$ cat config.mk
export PLATFORM = asap7
export DESIGN_NAME = xcalc_seq
export DESIGN_NICKNAME = d
export VERILOG_FILES = /design/src/rtl/xcalc_seq.sv
export SDC_FILE = /design/constraint.sdc
export NUM_CORES = 1
export LEC_CHECK = 0
export BUFFER_PORTS_ARGS = -buffer_cell BUFx2_ASAP7_75t_R
export CAP_MARGIN = 15
export CORE_ASPECT_RATIO = 1.1
export CORE_MARGIN = 2
export CORE_UTILIZATION = 57
export CORNER = BC
export CTS_CLUSTER_SIZE = 25
export DETAILED_ROUTE_END_ITERATION = 6
export GPL_TIMING_DRIVEN = 1
export PLACE_DENSITY_LB_ADDON = 0.25
export SYNTH_ARGS = -nofsm -noshare
export SYNTH_HDL_FRONTEND = slang
export SYNTH_SLANG_ARGS = --single-unit
$ cat constraint.sdc
# times in ps, capacitances in fF
create_clock -name clk -period 350 [get_ports clk]
set_clock_uncertainty 5 [all_clocks]
set_input_delay 70 -clock clk [delete_from_list [all_inputs] [get_ports clk]]
set_output_delay 70 -clock clk [all_outputs]
set_load 5 [all_outputs]
$ cat src/rtl/xcalc_seq.sv
// Calculator sequencer: collects a, b, op from the switches, then runs the complement
// decoder and the ALU via start/done handshakes. Optional watchdog: define CALC_TIMEOUT_EN.
module xcalc_seq #(
    parameter int OP_MAX = 3,
    parameter int TMO_W  = 16
) (
    input  logic        clk,
    input  logic        rst,
    input  logic        btn_enter,
    input  logic        btn_clear,
    input  logic [7:0]  sw,
    output logic        cmp_start,
    output logic [11:0] cmp_data,
    input  logic        cmp_done,
    output logic        alu_start,
    input  logic        alu_done,
    input  logic [7:0]  alu_result,
    output logic [7:0]  disp_val,
    output logic        disp_sgn,
    output logic [1:0]  disp_msg,
    output logic        busy,
    output logic        err
);

    typedef enum logic [2:0] {GET_A, GET_B, GET_OP, CONV, EXEC, SHOW, ERROR} state_t;

    localparam logic [1:0] MSG_VALUE = 2'b00;
    localparam logic [1:0] MSG_OP    = 2'b01;
    localparam logic [1:0] MSG_VAL   = 2'b10;
    localparam logic [1:0] MSG_ERR   = 2'b11;

    state_t     state;
    logic [3:0] a, b, op;
    logic       enter_q, clear_q;
    logic       enter_ev, clear_ev;
    logic       unused_sw;

    assign enter_ev  = btn_enter & ~enter_q;
    assign clear_ev  = btn_clear & ~clear_q;
    assign cmp_data  = {op, b, a};
    assign unused_sw = ^sw[7:4];

`ifdef CALC_TIMEOUT_EN
    // Reaching TMO_LAST on this edge means the counter becomes all-ones now.
    localparam logic [TMO_W-1:0] TMO_LAST = {{(TMO_W-1){1'b1}}, 1'b0};
    logic [TMO_W-1:0] tmo;
`else
    logic [TMO_W-1:0] unused_tmo;
    assign unused_tmo = '0;
`endif

    // NOTE: all state here is updated with non-blocking assignments so every
    // branch reads the values from before this edge.
    always_ff @(posedge clk) begin
        if (!rst) begin
            state     <= GET_A;
            a         <= '0;
            b         <= '0;
            op        <= '0;
            // Track the live button level so one held through reset gives no edge.
            enter_q   <= btn_enter;
            clear_q   <= btn_clear;
            cmp_start <= 1'b0;
            alu_start <= 1'b0;
            disp_val  <= '0;
            disp_sgn  <= 1'b0;
            disp_msg  <= MSG_VAL;
            busy      <= 1'b0;
            err       <= 1'b0;
`ifdef CALC_TIMEOUT_EN
            tmo       <= '0;
`endif
        end else begin
            enter_q   <= btn_enter;
            clear_q   <= btn_clear;
            cmp_start <= 1'b0;
            alu_start <= 1'b0;
`ifdef CALC_TIMEOUT_EN
            tmo       <= tmo + {{(TMO_W-1){1'b0}}, 1'b1};
`endif
            if (clear_ev) begin
                state    <= GET_A;
                a        <= '0;
                b        <= '0;
                op       <= '0;
                disp_msg <= MSG_VAL;
                busy     <= 1'b0;
                err      <= 1'b0;
            end else begin
                case (state)
                    GET_A: if (enter_ev) begin
                        a     <= sw[3:0];
                        state <= GET_B;
                    end
                    GET_B: if (enter_ev) begin
                        b        <= sw[3:0];
                        state    <= GET_OP;
                        disp_msg <= MSG_OP;
                    end
                    GET_OP: if (enter_ev) begin
                        op <= sw[3:0];
                        if (32'(sw[3:0]) > OP_MAX) begin
                            state    <= ERROR;
                            disp_msg <= MSG_ERR;
                            disp_val <= '0;
                            disp_sgn <= 1'b0;
                            err      <= 1'b1;
                        end else begin
                            state     <= CONV;
                            cmp_start <= 1'b1;
                            disp_msg  <= MSG_VALUE;
                            busy      <= 1'b1;
`ifdef CALC_TIMEOUT_EN
                            tmo       <= '0;
`endif
                        end
                    end
                    // A done seen while our own start is still high is stale.
                    CONV: if (cmp_done && !cmp_start) begin
                        state     <= EXEC;
                        alu_start <= 1'b1;
`ifdef CALC_TIMEOUT_EN
                        tmo       <= '0;
                    end else if (tmo == TMO_LAST) begin
                        state    <= ERROR;
                        disp_msg <= MSG_ERR;
                        disp_val <= '0;
                        disp_sgn <= 1'b0;
                        busy     <= 1'b0;
                        err      <= 1'b1;
`endif
                    end
                    EXEC: if (alu_done && !alu_start) begin
                        state    <= SHOW;
                        disp_sgn <= alu_result[7];
                        disp_val <= alu_result[7] ? (~alu_result + 8'd1) : alu_result;
                        busy     <= 1'b0;
`ifdef CALC_TIMEOUT_EN
                    end else if (tmo == TMO_LAST) begin
                        state    <= ERROR;
                        disp_msg <= MSG_ERR;
                        disp_val <= '0;
                        disp_sgn <= 1'b0;
                        busy     <= 1'b0;
                        err      <= 1'b1;
`endif
                    end
                    SHOW: if (enter_ev) begin
                        state    <= GET_A;
                        a        <= '0;
                        b        <= '0;
                        op       <= '0;
                        disp_msg <= MSG_VAL;
                    end
                    ERROR: if (enter_ev) begin
                        state    <= GET_A;
                        disp_msg <= MSG_VAL;
                        err      <= 1'b0;
                    end
                    default: state <= GET_A;
                endcase
            end
        end
    end

endmodule

==> results of run 1 <==
## cells in the mapped netlist
| cell type | number |
|---|---|
| AND3x2 | 1 |
| AND3x1 | 5 |
| DFFHQNx1 | 32 |
| AOI221x1 | 1 |
| INVx6 | 1 |
| OR3x2 | 1 |
| INVx1 | 31 |
| NOR2x2 | 1 |
| OA211x2 | 15 |
| AO221x1 | 2 |
| BUFx6f | 4 |
| AND4x2 | 2 |
| AO21x2 | 2 |
| AOI21x1 | 1 |
| NOR2x1 | 1 |
| OAI21x1 | 1 |
| AO21x1 | 4 |
| OR2x6 | 1 |
| OA21x2 | 7 |
| OR3x1 | 7 |
| XNOR2x2 | 5 |
| XOR2x2 | 3 |
| AO32x1 | 8 |
| NAND2x1 | 22 |
| AND4x1 | 4 |
| INVx4 | 1 |
| BUFx2 | 6 |
| AND2x2 | 10 |
| OR4x1 | 4 |
| OR2x2 | 2 |
## worst max-delay path, cell delays in order (launching register included)
cell and delay (ps):
DFFHQNx1 72, INVx1 29, OR3x1 26, AO21x1 32
NAND2x1 14, OA211x2 20
## cell families after synthesis
group | Yosys count | synth area share
buffers and inverters | 43 | 0.1095
xor gates and xnor gates | 8 | 0.05446
DFF | 32 | 0.3960
AOI/OAI and AO/OA | 41 | 0.1986
and+or+nand+nor | 61 | 0.2413
## state kept, by name, indices dropped and copies added (netlist names), 2 cells and up
name	count
state	3
b	4
disp_msg	2
disp_val	8
a	4
op	4
## path summary, 6_finish.rpt
check,startpoint,endpoint
max,state[0],op[1]
min,btn_clear,clear_q
max reg2reg,state[0],op[1]
min reg2reg,cmp_start,alu_start
## layout make-up
class	instances	area share
multi-input combinational	110	0.4146
sequential	32	0.3321
timing repair buffer	44	0.1142
inverter	33	0.05553
tap	48	0.04982
clock buffer	8	0.03373
## report_power, final
group	total (mW)	internal, mW	leakage [nW]	switching (mW)
Clock	0.112	0.0644	0.761	0.0481
Combinational	0.0515	0.0250	12.6	0.0265
Sequential	0.148	0.143	5.20	0.00544
## layer usage
| metal | wire length (µm) | vias up | GRT usage |
|---|---|---|---|
| M1 | - | 705 | - |
| M2 | 150 | 906 | 0.1011 |
| M3 | 233 | 119 | 0.1084 |
| M4 | 46 | 35 | 0.02725 |
| M5 | 37 | 0 | 0.03047 |
| M6 | 0 | 0 | 0 |
| M7 | 0 | - | 0 |
==> flow_summary.json, run 1 <==
{
  "layout-drive-gt1-share": 0.4581,
  "dp_cells": 267,
  "ys_types": 30,
  "yosys.area.top_type_share": 0.3960,
  "ys_seq_area_frac": 0.3960,
  "core_region_area_um2": 39.19,
  "synth-seq-cells": 32,
  "clk_pin_slew_ps": 23,
  "final_area_um2": 28.10,
  "grt_pass1_wl_um": 752,
  "setup_slack_ps": 140.7,
  "critPathMaxFanout": 14,
  "drc": 0,
  "routedWlPerCell_um": 1.698,
  "worstMarginPinSlew_ps": 80.77,
  "setup_tns_ps": 0,
  "cts_buffers": 5,
  "reg2regPathDepth": 5,
  "status": "finished clean",
  "initial_core_util": 0.6012,
  "fin_cells": 275,
  "num-fill-cells": 201,
  "achievable-frequency_mhz": 4778,
  "yosys_warnings": 1,
  "syn_area_per_cell_um2": 0.1274,
  "crit_required_ps": 375,
  "viasPerCell": 6.418,
  "portBuffers": 44,
  "setup_viol": 0,
  "num_io_pins": 49,
  "min_path_type": "in2reg",
  "ant_nets": 0,
  "final_core_util": 0.7169,
  "place_congestion": 0.5082,
  "layout_commonest_cell": "BUFx2",
  "pre_cts_slack_ps": 131.8,
  "layout_min_cycle_time_ps": 209.3,
  "path_class": "reg2reg",
  "nNetsFinal": 248,
  "dp_hpwl_um": 378,
  "drtIter0Drc": 65,
  "slew_headroom": 0.7476,
  "routed_wl_um": 467,
  "grt_max_degree": 23,
  "cp-start-kind": "register",
  "syn-num-nets": 207,
  "multi_input_area_um2": 11.65,
  "synth_area_um2": 23.56,
  "clockBufferDepth": 2,
  "die_w_um": 10.13,
  "regArea_um2": 9.331,
  "synth_area_leaders": "DFFHQNx1 40%, NAND2x1 8.2%, OA211x2 7.4%, INVx1 5.8%, AO32x1 4.0%",
  "finalCritPeriodShare": 0.5980,
  "firstDrtPassIters": 3,
  "placed_cell_area_um2": 27.15,
  "clock-sinks": 32,
  "cts_hold_buf": 0,
  "total_power_uw": 312.2,
  "global_route.overflow_total": 0,
  "syn2layout_area_growth_pct": 19.25,
  "critPathArrivalTime_ps": 235,
  "yosys.area.top_type": "DFFHQNx1",
  "drv_slew": 0,
  "power_leakage_nw": 18.53,
  "syn_inst": 185,
  "max-vdd-ir-drop_mv": 3.113,
  "finalHoldViolations": 0,
  "n_antenna_cell": 0,
  "rrSetupSlack_ps": 141,
  "tritoncts": "built",
  "clock_latency_ps": 38,
  "num_vias": 1765,
  "cap_viol_max_count": 0,
  "holdWs_ps": 26.99,
  "num_rows": 24,
  "final_cell_mix": "49 x BUFx2, 32 x DFFHQNx1, 31 x INVx1, 22 x NAND2x1, 15 x OA211x2",
  "cts.repair.resized": 0,
  "worstSetupEndpointType": "register",
  "htree_levels": 2,
  "postCtsSetupRepairBufs": 0,
  "power_density_mw_per_mm2": 11110,
  "grt.total_usage": 0.05457,
  "die_area_um2": 108.8,
  "root_buffer": "BUFx2",
  "holdPathStages": 1,
  "rsz0062_at_grt": "no",
  "die_height_um": 10.74,
  "grt_pass1_vias": 1680
}
(Power assumes the default switching activity.)
==> run 2: changes to the inputs <==
CORE_UTILIZATION = 48   (was 57)
clock period = 190 ps   (was 350 ps; I/O delays follow)
==> run 2 against run 1 <==
Against the previous run:
- first-iteration DRC count decreased by 15%
- critical path type unchanged
- power increased by 66%
- critical path depth stayed put
- clock-buffer cell count unchanged
- combinational power rose by 100%
==> flow_summary.json, run 2 (synthesis gave the netlist of run 1 again) <==
{
  "num_rows": 26,
  "setup_viol": 0,
  "htree_levels": 2,
  "final_cell_mix": "53 x BUFx2, 32 x DFFHQNx1, 31 x INVx1, 22 x NAND2x1, 15 x OA211x2",
  "num_vias": 1702,
  "power_density_mw_per_mm2": 18020,
  "cp_top_family": "simple AND/OR/NAND/NOR gates",
  "cp-start-kind": "register",
  "grt_pass1_wl_um": 733,
  "layout_min_cycle_time_ps": 177.2,
  "grt_pass1_vias": 1609,
  "die_area_um2": 121.2,
  "finalCritPeriodShare": 0.9326,
  "core_region_area_um2": 46.25,
  "routedWlPerCell_um": 1.547,
  "worstMarginPinSlew_ps": 50.40,
  "firstDrtPassIters": 4,
  "min_path_type": "in2reg",
  "syn2layout_area_growth_pct": 21.72,
  "nNetsFinal": 256,
  "setup_tns_ps": 0,
  "drc": 0,
  "holdPathStages": 2,
  "num_io_pins": 49,
  "rrSetupSlack_ps": 13,
  "path_cells": "BUFx3, AND4x2, NOR2x2, OR2x6, AO32x1",
  "die_height_um": 11.35,
  "n_antenna_cell": 0,
  "wl_m4_um": 45,
  "grt.total_usage": 0.04700,
  "r2r-end": "disp_sgn",
  "routed_wl_um": 444,
  "layout-drive-gt1-share": 0.4766,
  "clk_pin_slew_ps": 21,
  "cap_viol_max_count": 0,
  "grt_max_degree": 22,
  "hp-start": "cmp_done",
  "r2r-start": "state[2]",
  "clock_latency_ps": 36,
  "root_buffer": "BUFx2",
  "worstSetupEndpointType": "register",
  "tritoncts": "built",
  "cp_slowest_cell": "DFFHQNx1",
  "top_register": "disp_val",
  "power_leakage_nw": 19.24,
  "drtIter0Drc": 55,
  "layout_commonest_cell": "BUFx2",
  "status": "finished clean",
  "finalHoldViolations": 0,
  "rsz0062_at_grt": "no",
  "place_congestion": 0.4909,
  "dp_hpwl_um": 348.5,
  "setup_slack_ps": 12.80,
  "cts.repair.resized": 0,
  "viasPerCell": 5.930,
  "clock-sinks": 32,
  "slew_headroom": 0.8425,
  "reg2regPathDepth": 5,
  "clockBufferDepth": 2,
  "global_route.overflow_total": 0,
  "initial_core_util": 0.5094,
  "largest_reg_flops": 8,
  "wirelength_m2_um": 163,
  "cts_buffers": 5,
  "critPathMaxFanout": 7,
  "cp-startpoint": "state[2]",
  "path_class": "reg2reg",
  "hold_path_end": "alu_start",
  "crit_buf_inv": 1,
  "ant_nets": 0,
  "drv_slew": 0,
  "achievable-frequency_mhz": 5643,
  "portBuffers": 44,
  "pre_cts_slack_ps": 8.898,
  "crit_required_ps": 220,
  "cp_slowest_stage_delay_ps": 54,
  "die_w_um": 10.68,
  "critPathArrivalTime_ps": 207,
  "wl_m3_um": 209,
  "max-vdd-ir-drop_mv": 3.841
}
[run 2: power breakdown]
part	total (mW)	switching (mW)	internal, mW
sequential	0.269	0.00571	0.263
clock	0.144	0.0824	0.0613
combinational	0.104	0.0533	0.0510
[run 2: area by class of cell]
cell class / instances / area (µm²)
clock buffer: 8 / 0.6269
tap: 52 / 1.516
fill: 275 / 17.57
sequential: 32 / 9.331
multi-input combinational: 110 / 11.65
inverter: 33 / 1.560
timing repair buffer: 52 / 3.995
[run 2: repair_timing]
item / 4_1_cts / 5_1_grt
hold buffers: 2 / 0
hold endpoints to repair: 2 / 0
setup buffers: 0 / 0
endpoints found under the setup margin: 0 / 0
[run 2: metrics by stage]
stage               power [mW]  area (µm²)  hold WS [ps]  cells  utilization
detailed placement      0.3826       27.91         37.00    277       0.6034
finish                  0.5167       28.68         6.364    287       0.6201
floorplan               0.3608       23.56         23.80    185            -
global route            0.5328       28.68         3.906    287       0.6201
CTS                     0.5197       28.68         5.434    287       0.6201
global placement        0.3824       27.91         36.90    277       0.6034
[run 2: worst max path at each step]
stage                        endpoint  slack [ps]  depth (start not counted)
after floorplan           disp_val[7]          15                          5
after global placement    disp_val[6]           9                          6
after detailed placement  disp_val[6]           9                          6
after CTS                    disp_sgn          14                          5
after global routing      disp_val[4]           9                          5
final                        disp_sgn          13                          5
[run 2: routing by layer]
layer / part of all wire / GRT usage / vias up
M1: - / - / 721
M2: 0.37 / 0.09318 / 846
M3: 0.47 / 0.09051 / 106
M4: 0.10 / 0.02500 / 29
M5: 0.056 / 0.02125 / 0
M6: 0 / 0 / 0
M7: 0 / 0 / -
[run 2: worst reg2reg max path, stage delays in order, from the launching register on]
cell	delay (ps)
DFFHQNx1	54
BUFx3	23
AND4x2	36
NOR2x2	13
OR2x6	22
AO32x1	23
==> run 3: changes to the inputs <==
ABC_AREA = 1   (was not set)
BUFFER_PORTS_ARGS = -buffer_cell BUFx4_ASAP7_75t_R   (was -buffer_cell BUFx2_ASAP7_75t_R)
CORE_UTILIZATION = 49   (was 48)
REMOVE_ABC_BUFFERS = 1   (was not set)
==> run 3 against run 2 <==
Against the previous run:
- first-iteration DRC count fell by 45%
- highest routed layer unchanged
- critical path type unchanged
- hold slack improved by 3.9 ps
- fmax fell by 3.4%
- sequential share of layout area fell by 5.3 points
- synthesized area rose by 12%
==> flow_summary.json, run 3 <==
{
  "status": "finished clean",
  "clockBufferDepth": 2,
  "nNetsFinal": 303,
  "grt_pass1_vias": 1888,
  "critPathArrivalTime_ps": 209,
  "synth_area_um2": 26.42,
  "yosys.area_share.simple": 0.2809,
  "global_route.overflow_total": 0,
  "grt_pass1_wl_um": 831,
  "crit_required_ps": 215,
  "yosys_most_used_dff": "DFFHQNx1",
  "core_region_area_um2": 50.39,
  "grt.total_usage": 0.04973,
  "synth_fa_ha_area_frac": 0,
  "synth_area_leaders": "DFFHQNx1 35%, NAND2x1 8.6%, OA21x2 7.3%, INVx1 6.6%, OAI21x1 5.7%",
  "syn_area_per_cell_um2": 0.1201,
  "wirelength_m2_um": 199,
  "cp_top_family": "compound AO/OA/AOI/OAI gates",
  "final_core_util": 0.6823,
  "critPathMaxFanout": 5,
  "setup_slack_ps": 6.496,
  "final_cell_mix": "44 x BUFx4, 40 x INVx1, 30 x DFFHQNx1, 26 x NAND2x1, 19 x OA21x2",
  "drc": 0,
  "num_vias": 1889,
  "async_reset_ff_frac": 0,
  "die_height_um": 11.70,
  "grt_max_degree": 14,
  "drtIter0Drc": 30,
  "worstMarginPinSlew_ps": 52.95,
  "yosys.area.top_type": "DFFHQNx1",
  "die_area_um2": 128.7,
  "routed_wl_um": 506,
  "dp_cells": 323,
  "path_cells": "INVx2, NOR2x1, NAND2x1, AO21x1, INVx2, OA21x2, OA21x2",
  "viasPerCell": 5.622,
  "worstSetupEndpointType": "register",
  "cap_viol_max_count": 0,
  "synth_most_common_cell": "INVx1",
  "wl_m4_um": 39,
  "ys_types": 28,
  "clock_latency_ps": 37,
  "ant_nets": 0,
  "num_io_pins": 49,
  "setup_viol": 0,
  "intPower_uw": 589.0,
  "synth_comb_area_leader": "simple AND/OR/NAND/NOR gates",
  "root_buffer": "BUFx2",
  "finalHoldViolations": 0,
  "n_antenna_cell": 0,
  "syn_inst": 220,
  "p_comb_frac": 0.436,
  "setup_tns_ps": 0,
  "crit_buf_inv": 2,
  "yosys.area.top_type_share": 0.3532,
  "htree_levels": 2,
  "synth-seq-cells": 32,
  "path_class": "reg2reg",
  "die_w_um": 11.00,
  "synth_xor_area_frac": 0.02428,
  "tritoncts": "built",
  "cp_slowest_stage_delay_ps": 57,
  "final_area_um2": 34.38,
  "firstDrtPassIters": 4,
  "p_seq_frac": 0.342,
  "synthTopCellsByCount": "40 x INVx1, 32 x DFFHQNx1, 26 x NAND2x1",
  "clk_pin_slew_ps": 23,
  "min_path_type": "in2reg",
  "switchingPower_uw": 345.8,
  "slew_headroom": 0.8345,
  "syn2layout_area_growth_pct": 30.13,
  "initial_core_util": 0.5243,
  "power_density_mw_per_mm2": 27190,
  "placed_cell_area_um2": 32.69,
  "clock-sinks": 32,
  "yosys_warnings": 1,
  "num_rows": 27,
  "max-vdd-ir-drop_mv": 5.861,
  "synth-compound-area-share": 0.2368,
  "cts_buffers": 5,
  "fin_cells": 336,
  "power_leakage_nw": 23.87,
  "wl_m3_um": 240,
  "p_sw_frac": 0.3699,
  "rrSetupSlack_ps": 6,
  "finalCritPeriodShare": 0.9658,
  "portBuffers": 44,
  "cp_slowest_cell": "DFFHQNx2",
  "ys_seq_area_frac": 0.3532,
  "cp-start-kind": "register",
  "layout_commonest_cell": "BUFx4",
  "drv_slew": 0,
  "pwr-share-clk": 0.223,
  "achievable-frequency_mhz": 5449,
  "top_register": "disp_val",
  "largest_reg_flops": 8,
  "layout-drive-gt1-share": 0.4539,
  "place_congestion": 0.5339,
  "dp_hpwl_um": 413.6,
  "pre_cts_slack_ps": -8.117,
  "routedWlPerCell_um": 1.506,
  "layout_min_cycle_time_ps": 183.5
}
-- run 3: cell count changes after synthesis, sizes merged, moves of 8 or more --
cell,change
NOR2,+18
OA21,+12
OAI21,+12
INV,+11
OA211,-11
AOI21,+9
OR3,-8
-- run 3: cells by family (layout without fill, tap and decap cells) --
logic type                count (synthesis)  in the layout
xor gates and xnor gates                  4              4
AOI/OAI and AO/OA                        59             59
and+or+nand+nor                          75             75
DFF                                      32             32
buffers and inverters                    50            112
-- run 3: area by class of cell --
| class | count | area (µm²) |
|---|---|---|
| well taps | 54 | 1.575 |
| clock buffers | 8 | 0.9477 |
| fillers | 298 | 16.01 |
| repair buffers | 60 | 5.890 |
| flip-flops and latches | 32 | 9.360 |
| multi-input cells | 138 | 14.59 |
| inverters | 44 | 2.012 |
-- run 3: through the flow --
step	hold slack, ps	power [mW]
floorplan	23.80	0.6215
global route	8.382	0.9647
global placement	37.54	0.7101
finish	10.27	0.9348
detailed placement	37.74	0.7130
CTS	9.476	0.9263
-- run 3: routing by layer --
| metal | track usage | up-vias | part of all wire |
|---|---|---|---|
| M1 | - | 808 | - |
| M2 | 0.09981 | 963 | 0.39 |
| M3 | 0.09929 | 95 | 0.47 |
| M4 | 0.01911 | 23 | 0.077 |
| M5 | 0.02430 | 0 | 0.053 |
| M6 | 0 | 0 | 0 |
| M7 | 0 | - | 0 |
-- run 3: what timing repair did --
action	CTS	global route
hold endpoints to repair	2	0
pin swaps	0	2
cloned	0	0
resized for setup	3	3
endpoints found under the setup margin	12	12
hold buffers	2	0
setup buffers	2	1
-- run 3: worst paths after layout --
check                               start   endpoint  cells after the start
worst max-delay path             state[1]      op[2]                      7
worst min-delay path            btn_clear    clear_q                      2
worst max register to register   state[1]      op[2]                      7
worst min register to register  cmp_start  alu_start                      1
-- run 3: worst register-to-register path, stage delays in order (launching register included) --
cell      delay [ps]
DFFHQNx2          57
INVx2             15
NOR2x1            16
NAND2x1           12
AO21x1            26
INVx2             13
OA21x2            18
OA21x2            16
-- run 3: power by group through the flow --
| stage | combinational [mW] | clock (mW) | sequential, mW |
|---|---|---|---|
| finish | 0.407 | 0.208 | 0.319 |
| global route | 0.424 | 0.219 | 0.321 |
| CTS | 0.396 | 0.210 | 0.320 |
| detailed placement | 0.383 | 0 | 0.330 |
| global placement | 0.381 | 0 | 0.329 |
| floorplan | 0.290 | 0 | 0.332 |
